$ cat src/rtl/seq_pkg.sv
// seq_pkg: shared constants and helpers for the serial sequence detector
package seq_pkg;
  localparam int SEQ_LEN = 8;
  localparam int CNT_W = 4;
  function automatic logic [CNT_W-1:0] sat_inc(input logic [CNT_W-1:0] c, input logic [CNT_W-1:0] lim);
    return (c >= lim) ? lim : c + 1'b1;
  endfunction
endpackage

$ cat src/rtl/shift_reg_n.sv
// shift_reg_n: LEN-bit serial-in shift register, clr has priority over en
//   clk, rst_n (async active-low), en (shift sin in at LSB), clr (sync clear), q (contents)
module shift_reg_n #(
  parameter int LEN = 8
) (
  input  logic           clk,
  input  logic           rst_n,
  input  logic           en,
  input  logic           clr,
  input  logic           sin,
  output logic [LEN-1:0] q
);
  logic [LEN-1:0] q_q, q_d;
  always_comb q_d = clr ? '0 : en ? {q_q[LEN-2:0], sin} : q_q;
  always_ff @(posedge clk or negedge rst_n)
    if (!rst_n) q_q <= '0;
    else q_q <= q_d;
  assign q = q_q;
endmodule

$ cat src/rtl/seq_8_detector.sv
// seq_8_detector: programmable serial sequence detector with overlapping matches
//   clk, rst_n (async active-low), load (1 = shift din into pattern, 0 = detect),
//   din (serial data), dout (registered one-cycle match pulse)
module seq_8_detector
  import seq_pkg::*;
#(
  parameter int LEN = SEQ_LEN
) (
  input  logic clk,
  input  logic rst_n,
  input  logic load,
  input  logic din,
  output logic dout
);
  localparam logic [CNT_W-1:0] FULL = CNT_W'(LEN);
  logic [LEN-1:0] pat, hist, hist_n;
  logic [CNT_W-1:0] cnt_q, cnt_d, cnt_n;
  logic dout_q, dout_d;
  shift_reg_n #(.LEN(LEN)) u_pat (
    .clk(clk), .rst_n(rst_n), .en(load), .clr(1'b0), .sin(din), .q(pat)
  );
  shift_reg_n #(.LEN(LEN)) u_hist (
    .clk(clk), .rst_n(rst_n), .en(!load), .clr(load), .sin(din), .q(hist)
  );
  // Counter gates detection until a full window has arrived since load fell,
  // so the zero-cleared history cannot match a zero pattern early.
  always_comb begin
    hist_n = {hist[LEN-2:0], din};
    cnt_n = sat_inc(cnt_q, FULL);
    cnt_d = load ? '0 : cnt_n;
    dout_d = !load && (cnt_n == FULL) && (hist_n == pat);
  end
  always_ff @(posedge clk or negedge rst_n)
    if (!rst_n) begin
      cnt_q <= '0;
      dout_q <= 1'b0;
    end else begin
      cnt_q <= cnt_d;
      dout_q <= dout_d;
    end
  assign dout = dout_q;
endmodule

$ cat config.mk
export PLATFORM = ihp-sg13g2
export DESIGN_NAME = seq_8_detector
export DESIGN_NICKNAME = d
export VERILOG_FILES = /design/src/rtl/seq_pkg.sv /design/src/rtl/shift_reg_n.sv /design/src/rtl/seq_8_detector.sv
export SDC_FILE = /design/constraint.sdc
export NUM_CORES = 1
export LEC_CHECK = 0
export CORE_AREA = 20 20 83 86
export CTS_BUF_LIST = sg13g2_buf_4 sg13g2_buf_8
export DETAILED_ROUTE_END_ITERATION = 8
export DIE_AREA = 0 0 103 106
export DONT_BUFFER_PORTS = 1
export GPL_TIMING_DRIVEN = 0
export RECOVER_POWER = 100
export SLEW_MARGIN = 20
export SYNTH_ARGS = -nofsm -noshare
export SYNTH_HDL_FRONTEND = slang
export SYNTH_SLANG_ARGS = --single-unit
export TNS_END_PERCENT = 1
$ cat constraint.sdc
create_clock -name clk -period 1.15 [get_ports clk]
set_clock_uncertainty 0.2 [all_clocks]
set_input_delay 0.23 -clock clk [delete_from_list [all_inputs] [get_ports clk]]
set_output_delay 0.23 -clock clk [all_outputs]
set_load 0.05 [all_outputs]
$ cat ihp-sg13g2_excerpts/config.mk
# From ihp-sg13g2/config.mk (excerpt)
# A value set with ?= is a default, which the design's own settings replace.
export DONT_USE_CELLS += \
sg13g2_lgcp_1 \
sg13g2_sighold \
sg13g2_slgcp_1 \
sg13g2_dfrbp_2
export CORE_MARGIN ?= 17.5
export PLACE_DENSITY ?= 0.65
export MIN_ROUTING_LAYER    ?= Metal2
export MAX_ROUTING_LAYER    ?= Metal5
$ cat ihp-sg13g2_excerpts/tech.lef
# From ihp-sg13g2/lef/sg13g2_tech.lef (excerpt)
LAYER Metal1
  TYPE ROUTING ;
  DIRECTION HORIZONTAL ;
  PITCH 0.42 ;
  WIDTH 0.16 ;
END Metal1
LAYER Metal2
  TYPE ROUTING ;
  DIRECTION VERTICAL ;
  PITCH 0.48 ;
  WIDTH 0.20 ;
END Metal2
LAYER Metal3
  TYPE ROUTING ;
  DIRECTION HORIZONTAL ;
  PITCH 0.42 ;
  WIDTH 0.20 ;
END Metal3
LAYER Metal4
  TYPE ROUTING ;
  DIRECTION VERTICAL ;
  PITCH 0.48 ;
  WIDTH 0.20 ;
END Metal4
LAYER Metal5
  TYPE ROUTING ;
  DIRECTION HORIZONTAL ;
  PITCH 0.42 ;
  WIDTH 0.20 ;
END Metal5
# From ihp-sg13g2/lef/sg13g2_stdcell.lef (excerpt)
SITE CoreSite
  CLASS CORE ;
  SIZE 0.48 BY 3.78 ;
END CoreSite
$ cat ihp-sg13g2_excerpts/setRC.tcl
# From ihp-sg13g2/setRC.tcl (excerpt)
# kohm/um and pF/um, for estimates until the routed wires are extracted.
set_layer_rc -layer Metal2 -resistance 2.53519E-03 -capacitance 1.69121E-04
set_layer_rc -layer Metal3 -resistance 1.54329E-03 -capacitance 1.82832E-04
set_layer_rc -layer Metal4 -resistance 6.31424E-04 -capacitance 1.66454E-04
set_layer_rc -layer Metal5 -resistance 6.84051E-04 -capacitance 8.57431E-05
set_wire_rc -signal -resistance 2.07259E-03 -capacitance 1.73072E-04
set_wire_rc -clock -resistance 2.48603E-03 -capacitance 1.44812E-04
$ cat ihp-sg13g2_excerpts/cells.lib
/* Parts of the Liberty data used for synthesis and timing (excerpt, values as in the source). It
   holds, for a selection of cell families, the type with the most instances after synthesis of the
   first run. It also covers part of the worst setup path after layout of the first run. Some of
   that path's arcs have their delay table, with only the index points near the path's slews and
   loads. The other tables are samples, cut to their first index points. Everything else is left
   out. */
/* ihp-sg13g2/lib/sg13g2_stdcell_typ_1p20V_25C.lib */
library (sg13g2_stdcell_typ_1p20V_25C) {
  delay_model : table_lookup;
  capacitive_load_unit (1,pf);
  leakage_power_unit : "1pW";
  time_unit : "1ns";
  voltage_unit : "1V";
  nom_temperature : 25;
  nom_voltage : 1.2;
  operating_conditions (sg13g2_stdcell_typ_1p20V_25C) {
    process : 1;
    temperature : 25;
    voltage : 1.2;
  }
  power_lut_template (POWER_7x7ds1) {
    variable_1 : input_transition_time;
    variable_2 : total_output_net_capacitance;
  }
  lu_table_template (TIMING_DELAY_7x7ds1) {
    variable_1 : input_net_transition;
    variable_2 : total_output_net_capacitance;
  }
  power_lut_template (passive_POWER_7x1ds1) {
    variable_1 : input_transition_time;
  }
  cell (sg13g2_buf_1) {
    area : 7.2576;
    pin (X) {
      direction : "output";
      function : "A";
      timing () {
        related_pin : "A";
        timing_sense : positive_unate;
        timing_type : combinational;
        cell_fall (TIMING_DELAY_7x7ds1) {
          index_1 ("0.0186, 0.0966, 0.174");
          index_2 ("0.001, 0.0234");
          values ( \
            "0.0526983, 0.107891", \
            "0.0854813, 0.142136", \
            "0.105421, 0.163464" \
          );
        }
      }
    }
    pin (A) {
      direction : "input";
      capacitance : 0.00226339;
      rise_capacitance : 0.00229273;
      fall_capacitance : 0.00223405;
    }
  }
  cell (sg13g2_buf_2) {
    area : 9.072;
    pin (X) {
      direction : "output";
      function : "A";
      timing () {
        related_pin : "A";
        timing_sense : positive_unate;
        timing_type : combinational;
        cell_fall (TIMING_DELAY_7x7ds1) {
          index_1 ("0.0186, 0.0966");
          index_2 ("0.001, 0.0468");
          values ( \
            "0.0610477, 0.122568", \
            "0.0973287, 0.160149" \
          );
        }
      }
    }
    pin (A) {
      direction : "input";
      capacitance : 0.00261926;
      rise_capacitance : 0.002663;
      fall_capacitance : 0.00257552;
    }
  }
  cell (sg13g2_dfrbpq_1) {
    area : 48.9888;
    cell_leakage_power : 510.516;
    pin (Q) {
      direction : "output";
      function : "IQ";
    }
    pin (CLK) {
      direction : "input";
      capacitance : 0.00276968;
      rise_capacitance : 0.00296935;
      fall_capacitance : 0.00253673;
      internal_power () {
        rise_power (passive_POWER_7x1ds1) {
          index_1 ("0.0186, 0.0966, 0.174");
          values ( \
            "0.0110468, 0.0106605, 0.0106869" \
          );
        }
      }
    }
    pin (D) {
      direction : "input";
      capacitance : 0.00141962;
      rise_capacitance : 0.00140953;
      fall_capacitance : 0.00142972;
    }
    pin (RESET_B) {
      direction : "input";
      capacitance : 0.00508666;
      rise_capacitance : 0.00509659;
      fall_capacitance : 0.00507838;
    }
    ff (IQ,IQN) {
      clear : "RESET_B'";
      clocked_on : "CLK";
      next_state : "D";
    }
  }
  cell (sg13g2_dlygate4sd3_1) {
    area : 16.3296;
    pin (X) {
      direction : "output";
      function : "A";
      timing () {
        related_pin : "A";
        timing_sense : positive_unate;
        timing_type : combinational;
        cell_fall (TIMING_DELAY_7x7ds1) {
          index_1 ("0.0186, 0.0966");
          index_2 ("0.001, 0.0234");
          values ( \
            "0.35893, 0.437052", \
            "0.402075, 0.480173" \
          );
        }
      }
    }
    pin (A) {
      direction : "input";
      capacitance : 0.00150175;
      rise_capacitance : 0.00148316;
      fall_capacitance : 0.00152035;
    }
  }
  cell (sg13g2_mux2_1) {
    area : 18.144;
    cell_leakage_power : 246.339;
    pin (X) {
      direction : "output";
      function : "(!S*A0)+(S*A1)";
      internal_power () {
        related_pin : "S";
        rise_power (POWER_7x7ds1) {
          index_1 ("0.0186, 0.0966");
          index_2 ("0.001, 0.0234, 0.039");
          values ( \
            "0.00907677, 0.00945737, 0.00948487", \
            "0.00898543, 0.00934673, 0.00940513" \
          );
        }
      }
    }
    pin (A0) {
      direction : "input";
      capacitance : 0.00278055;
      rise_capacitance : 0.00282301;
      fall_capacitance : 0.00273808;
    }
    pin (A1) {
      direction : "input";
      capacitance : 0.00288461;
      rise_capacitance : 0.0029269;
      fall_capacitance : 0.00284232;
    }
    pin (S) {
      direction : "input";
      capacitance : 0.00505031;
      rise_capacitance : 0.00509659;
      fall_capacitance : 0.00500403;
    }
  }
  cell (sg13g2_nor2b_1) {
    area : 9.072;
    cell_leakage_power : 130.258;
    pin (Y) {
      direction : "output";
      function : "!(A+!B_N)";
    }
    pin (A) {
      direction : "input";
      capacitance : 0.00292348;
      rise_capacitance : 0.00299738;
      fall_capacitance : 0.00284958;
    }
    pin (B_N) {
      direction : "input";
      capacitance : 0.00226593;
      rise_capacitance : 0.00229613;
      fall_capacitance : 0.00223574;
    }
  }
  cell (sg13g2_nor3_1) {
    area : 9.072;
    pin (Y) {
      direction : "output";
      function : "!(A+B+C)";
      timing () {
        related_pin : "B";
        timing_sense : negative_unate;
        timing_type : combinational;
        cell_rise (TIMING_DELAY_7x7ds1) {
          index_1 ("0.0186, 0.0966, 0.174");
          index_2 ("0.001, 0.0234");
          values ( \
            "0.0713288, 0.270165", \
            "0.0964829, 0.298894", \
            "0.112423, 0.325133" \
          );
        }
      }
    }
    pin (A) {
      direction : "input";
      capacitance : 0.00301098;
      rise_capacitance : 0.00297013;
      fall_capacitance : 0.00305182;
    }
    pin (B) {
      direction : "input";
      capacitance : 0.00302226;
      rise_capacitance : 0.00301265;
      fall_capacitance : 0.00303188;
    }
    pin (C) {
      direction : "input";
      capacitance : 0.00289876;
      rise_capacitance : 0.00297618;
      fall_capacitance : 0.00282134;
    }
  }
  cell (sg13g2_xnor2_1) {
    area : 14.5152;
    cell_leakage_power : 194.767;
    pin (Y) {
      direction : "output";
      function : "!(A^B)";
    }
    pin (A) {
      direction : "input";
      capacitance : 0.00562179;
      rise_capacitance : 0.00565498;
      fall_capacitance : 0.0055886;
    }
    pin (B) {
      direction : "input";
      capacitance : 0.00508831;
      rise_capacitance : 0.00510961;
      fall_capacitance : 0.00506701;
    }
  }
}
* The excerpt's cells in the synthesized netlist of the first run
Cells by type:
- dfrbpq_1 | count 20, total area 979.8 um2
- xnor2_1 | count 9, total area 130.6 um2
- mux2_1 | count 8, total area 145.2 um2
- nor2b_1 | count 8, total area 72.6 um2
- nor3_1 | count 3, total area 27.2 um2
- buf_1 | count 1, total area 7.3 um2
- other types (7) | count 8, total area 96.2 um2
- total | count 57, total area 1458.8 um2

* Worst setup path after layout of the first run, arc by arc
With extracted wires. A load is pins plus wire; the timer also models wire resistance, so a delay can differ from the table's value at that load.
Launch: path type in2reg, input arrival 0.2300 ns
Arcs:
- dlygate4sd3_1 | timing arc A->X, edges fall->fall, wire delay to the input 0.0000 ns, slew at the input 0.0001 ns, output load 0.0032 pF, arc delay 0.3565 ns, arrival at the output 0.5866 ns
- buf_1 | timing arc A->X, edges fall->fall, wire delay to the input 0.0000 ns, slew at the input 0.0376 ns, output load 0.0136 pF, arc delay 0.0919 ns, arrival at the output 0.6785 ns
- buf_2 | timing arc A->X, edges fall->fall, wire delay to the input 0.0001 ns, slew at the input 0.0509 ns, output load 0.0381 pF, arc delay 0.1261 ns, arrival at the output 0.8048 ns
- nor3_1 | timing arc B->Y, edges fall->rise, wire delay to the input 0.0004 ns, slew at the input 0.0707 ns, output load 0.0046 pF, arc delay 0.1207 ns, arrival at the output 0.9258 ns
At the end point: arrival time 0.9259 ns, required time 0.9959 ns, slack 0.0700 ns

==> results.toml, run 1 <==
[cts]
cts_buffer_depth = 2
htreeDepth = 2
cts_hold_buf = 2
path_clk_slew_ns = 0.04
clk_latency_ns = 0.18
cts_tree = "built"
cts_sinks = 20
cts_buffers = 5
root_buffer = "buf_4"

[hold_path]
hold_class = "in2async"

[worst_setup_path]
crit_arrival_ns = 0.93
crit_buf_inv = 3
worstPathMaxFanout = 8
cp-end-kind = "register"
worst-setup-path-type = "in2reg"
crit_chain = "dlygate4sd3_1 > buf_1 > buf_2 > nor3_1"
cpPeakStageDelay_ns = 0.36
crit_required_ns = 1.00
worst_setup_path_start_kind = "input port"
slowest_stage = "dlygate4sd3_1"
critPathTopFamily = "buffers and inverters"

[global_route]
grt_max_degree = 21
grt_pass1_wl_um = 3060
grt_use_total = 0.0276
grt_pass1_vias = 507
grt.overflow.total = 0
antenna_found_initial = 0

[pwr]
p_per_area_nw_per_um2 = 963
vdd_ir_drop_max_mv = 4.47
p_leak_nw = 145

[place]
port_buffers = 0
dp_hpwl_um = 1220
place.gp.congestion = 0.476
placed_cells = 59

[status]
violations = "hold timing"
status = "complete, but fails checks"

[drt]
maxUsedRoutingLayer = "Metal4"
drc = 0
wl_per_cell_um = 26.3
wl_metal3_um = 956
postRouteAntennaNets = 0
via_per_inst = 6.48
dr_wl_metal4_um = 1
wl_um = 1740
drt-metal2-wl_um = 780
drt_pass1_iterations = 2
vias = 428
drt_iter0_drc = 11

[timing]
worst_hold_slack_ns = -0.0588
period_minus_slack_ns = 1.08
setup_viol = 0
fmax_mhz = 926
rsz0062_at_grt = "no"
worstMarginPinSlew_ns = 0.226
hold_viol = 20
fanout_violations = 0
period_share = 0.939
tns_ns = 0
maxSlewViolCount = 0
slew_headroom = 0.910

[synthesis]
synth_area_leaders = "dfrbpq_1 67%, mux2_1 10%, xnor2_1 9.0%"
yosys.area.top_type_share = 0.672
syn_avg_cell_area_sq_um = 25.6
synth_top_area_cell = "dfrbpq_1"
ys_ff_latch = 20
netlist_area_sq_um = 1460
ys_seq_area_frac = 0.672
synth_cell_types = 13
syn_nets = 61
syn_inst = 57
yosys_warnings = 1

[floorplan]
die_w_um = 103
die_h_um = 106
ios = 5
dieArea_sq_um = 10900
n_tap_cell = 0
row_count = 16
initial_core_util = 0.387
coreArea_sq_um = 3770

[flow_run]
cap_violations = 0

[finish]
diodes = 0
synthToLayoutAreaGrowth_pct = 7.09
drive_gt1_frac = 0.0909
final_common_cell = "dfrbpq_1"
fin_cells = 66
finalNetCount = 72
most-common-layout-cells = "20 x dfrbpq_1, 9 x xnor2_1, 8 x nor2b_1, 8 x mux2_1, 5 x buf_4"
[synth_stat cells]
library cell,n
xnor2_1,9
nor3_1,3
buf_1,1
nand2_1,1
nor2_1,1
xor2_1,1
nor2b_1,8
nand4_1,2
buf_4,1
nor4_2,1
dfrbpq_1,20
nand3_1,1
mux2_1,8
[per-layer routing]
| layer | global-route usage | up-vias |
|---|---|---|
| Metal3 | 0.0507 | 2 |
| Metal1 | - | 226 |
| Metal4 | 0 | 0 |
| Metal5 | 0 | - |
| Metal2 | 0.0611 | 200 |
[worst register-to-register path: stages (launching register included)]
cell and delay [ns]:
dfrbpq_1 0.21, xnor2_1 0.10, nand4_1 0.13, nor4_1 0.16
[final timing paths]
path	start	end	slack, ns	cells after the start
worst min register to register	u_hist.q[5]	u_hist.q[6]	0.09	1
worst max-delay path	load	cnt_q[1]	0.07	4
min in group clk	din	dout	0.03	3
worst min-delay path	rst_n	u_pat.q[1]	-0.06	0
max in group asynchronous	rst_n	cnt_q[2]	0.78	0
worst max register to register	u_pat.q[6]	dout	0.20	3
[cell type report]
cell class | count | area [sq um]
fill | 228 | 2210
sequential | 20 | 980
multi-input combinational | 35 | 446
clock buffer | 5 | 72.6
timing repair buffer | 4 | 49.0
buffer | 2 | 14.5
[state kept, by name, summed over array words and instances, names as in the netlist]
| register | count |
|---|---|
| cnt_q | 4 |
| u_pat.q | 8 |
| u_hist.q | 7 |
| dout | 1 |
[through the flow]
step	setup slack, ns	utilization	hold WS, ns	total power, mW	instance area (sq um)
final	0.0700	0.414	-0.0588	1.51	1560
after global routing	0.00983	0.414	-0.0672	1.57	1560
after CTS	0.0170	0.418	-0.0547	1.52	1580
after detailed placement	0.0826	0.390	0.0756	1.21	1470
after global placement	0.201	0.387	0.0736	1.21	1460
after floorplan	0.284	-	0.0616	1.19	1460
[where the power goes]
group | internal, mW | total [mW] | switching, mW
clock | 0.159 | 0.299 | 0.140
combinational | 0.0771 | 0.113 | 0.0360
sequential | 1.05 | 1.09 | 0.0437
total | 1.29 | 1.51 | 0.220
[timing repair]
action	4_1_cts	5_1_grt
gates resized for setup	0	1
setup endpoints to repair	0	1
setup buffers	0	0
hold endpoints to repair	24	20
[logic make-up (layout without fill, tap and decap cells)]
logic type | count (synthesis) | in the layout | synth area share
flops | 20 | 20 | 0.672
simple gates | 17 | 17 | 0.114
xor+xnor | 10 | 10 | 0.0995
mux | 8 | 8 | 0.0995
buf+inv | 2 | 11 | 0.0149
Power figures use the tool's default switching activity.
==> run 2: changes to the inputs <==
--- a/config.mk
+++ b/config.mk
@@ -5,15 +5,16 @@
 export SDC_FILE = /design/constraint.sdc
 export NUM_CORES = 1
 export LEC_CHECK = 0
-export CORE_AREA = 20 20 83 86
+export CORE_MARGIN = 20
+export CORE_UTILIZATION = 40
 export CTS_BUF_LIST = sg13g2_buf_4 sg13g2_buf_8
 export DETAILED_ROUTE_END_ITERATION = 8
-export DIE_AREA = 0 0 103 106
 export DONT_BUFFER_PORTS = 1
 export GPL_TIMING_DRIVEN = 0
 export RECOVER_POWER = 100
 export SLEW_MARGIN = 20
 export SYNTH_ARGS = -nofsm -noshare
 export SYNTH_HDL_FRONTEND = slang
+export SYNTH_HIERARCHICAL = 1
 export SYNTH_SLANG_ARGS = --single-unit
 export TNS_END_PERCENT = 1
==> run 2 against run 1 <==
Register-to-register slack improved by 0.02 ns. Power decreased by 12%. Critical endpoint is now dout. First-iteration DRC count increased by 91%. Combinational power decreased by 54%. Die area increased by 0.21%. Critical path depth decreased by 1. The run still ends with hold timing unresolved. Highest routed layer unchanged.
==> results.toml, run 2 <==
[finish]
drive_gt1_frac = 0.0467
fin_cells = 107
num-fill-cells = 227
final_common_cell = "dfrbpq_1"
most-common-layout-cells = "20 x dfrbpq_1, 16 x nand2_1, 15 x nand2b_1, 15 x a21oi_1, 9 x xnor2_1"
diodes = 0
finalNetCount = 113
seq_area_sq_um = 980
largest_reg_flops = 8
synthToLayoutAreaGrowth_pct = 9.35
utilization = 0.469
multi_input_area_sq_um = 619

[hold_path]
hold_class = "in2async"

[floorplan]
die_h_um = 105
n_tap_cell = 0
ios = 5
dieArea_sq_um = 10900
coreArea_sq_um = 3890
initial_core_util = 0.429
row_count = 16
die_w_um = 105

[timing]
maxSlewViolCount = 0
slew_headroom = 0.915
worst_hold_slack_ns = -0.0560
setup_viol = 0
period_minus_slack_ns = 1.02
fmax_mhz = 985
period_share = 0.883
tns_ns = 0
rsz0062_at_grt = "no"
fanout_violations = 0
worstMarginPinSlew_ns = 0.214
hold_viol = 20
setup_ws_ns = 0.135

[global_route]
grt_pass1_wl_um = 4000
grt_max_degree = 21
grt_use_total = 0.0341
grt_pass1_vias = 686
antenna_found_initial = 0
grt.overflow.total = 0

[status]
status = "complete, but fails checks"
violations = "hold timing"

[worst_setup_path]
crit_path_end = "dout"
crit_arrival_ns = 0.86
rrSetupSlack_ns = 0.22
r2r_end = "dout"
r2r_start = "u_hist/q[1]"
r2r_cells = 3
worst_setup_path_start_kind = "input port"
cp-end-kind = "register"
crit_required_ns = 0.99
worst-setup-path-type = "in2reg"
worstPathMaxFanout = 8
startpoint = "load"

[place]
dp_worst_setup_slack_ns = 0.0682
placed_cells = 98
dp_hpwl_um = 1510
port_buffers = 0
place.gp.congestion = 0.475

[synthesis]
yosys_warnings = 5
netlist_area_sq_um = 1670
syn_avg_cell_area_sq_um = 18.8
syn_inst = 89

[pwr]
p_leak_nw = 136
vdd_ir_drop_max_mv = 4.69
p_per_area_nw_per_um2 = 725

[cts]
cts_buffer_depth = 2
htreeDepth = 2
root_buffer = "buf_4"
cts_buffers = 5
path_clk_slew_ns = 0.04
clk_latency_ns = 0.18
cts_hold_buf = 3
cts_sinks = 20
cts_tree = "built"
cts_setup_buffers = 0

[drt]
postRouteAntennaNets = 0
drt_iter0_drc = 21
wl_um = 2310
via_per_inst = 5.79
drc = 0
wl_metal3_um = 1080
dr_wl_metal4_um = 1
drt-metal2-wl_um = 1230
drt_pass1_iterations = 4
vias = 620
wl_per_cell_um = 21.6

[flow_run]
cap_violations = 0
[run 2: worst max-delay path: stages]
cell and delay (ns):
dlygate4sd2_1 0.27, buf_1 0.18, nor4_1 0.17
[run 2: metal layers]
layer,vias up,part of all wire,track usage
Metal1,338,-,-
Metal2,280,0.53,0.0809
Metal3,2,0.47,0.0583
Metal4,0,0.00043,0
Metal5,-,0,0
[run 2: area by class of cell]
type                       instances  area share
tie                                8      0.0318
sequential                        20       0.537
inverter                           1     0.00298
clock buffer                       5      0.0398
multi-input combinational         65       0.339
timing repair buffer               6      0.0378
buffer                             2      0.0119
[run 2: worst min path at each step]
stage	start	end	slack [ns]	depth (start not counted)
after floorplan	cnt_q[3]	cnt_q[0]	0.06	1
after global placement	cnt_q[3]	cnt_q[0]	0.07	1
after detailed placement	cnt_q[3]	cnt_q[0]	0.08	1
after CTS	rst_n	u_pat/q[2]	-0.05	0
after global routing	rst_n	u_pat/q[2]	-0.07	0
final	rst_n	u_pat/q[2]	-0.06	0
[run 2: repair_timing]
action,CTS,global route
endpoints found under the hold margin,36,20
gates resized for setup,0,2
endpoints found under the setup margin,0,8
[run 2: power breakdown]
group	switching [mW]	total, mW	internal, mW
combinational	0.0236	0.0520	0.0284
sequential	0.00873	0.968	0.959
clock	0.145	0.304	0.160
[run 2: stage by stage]
stage,power (mW),hold WS [ns],area (sq um)
finish,1.32,-0.0560,1830
global route,1.37,-0.0668,1830
CTS,1.34,-0.0548,1860
detailed placement,1.03,0.0798,1730
global placement,1.02,0.0700,1720
floorplan,1.02,0.0608,1720
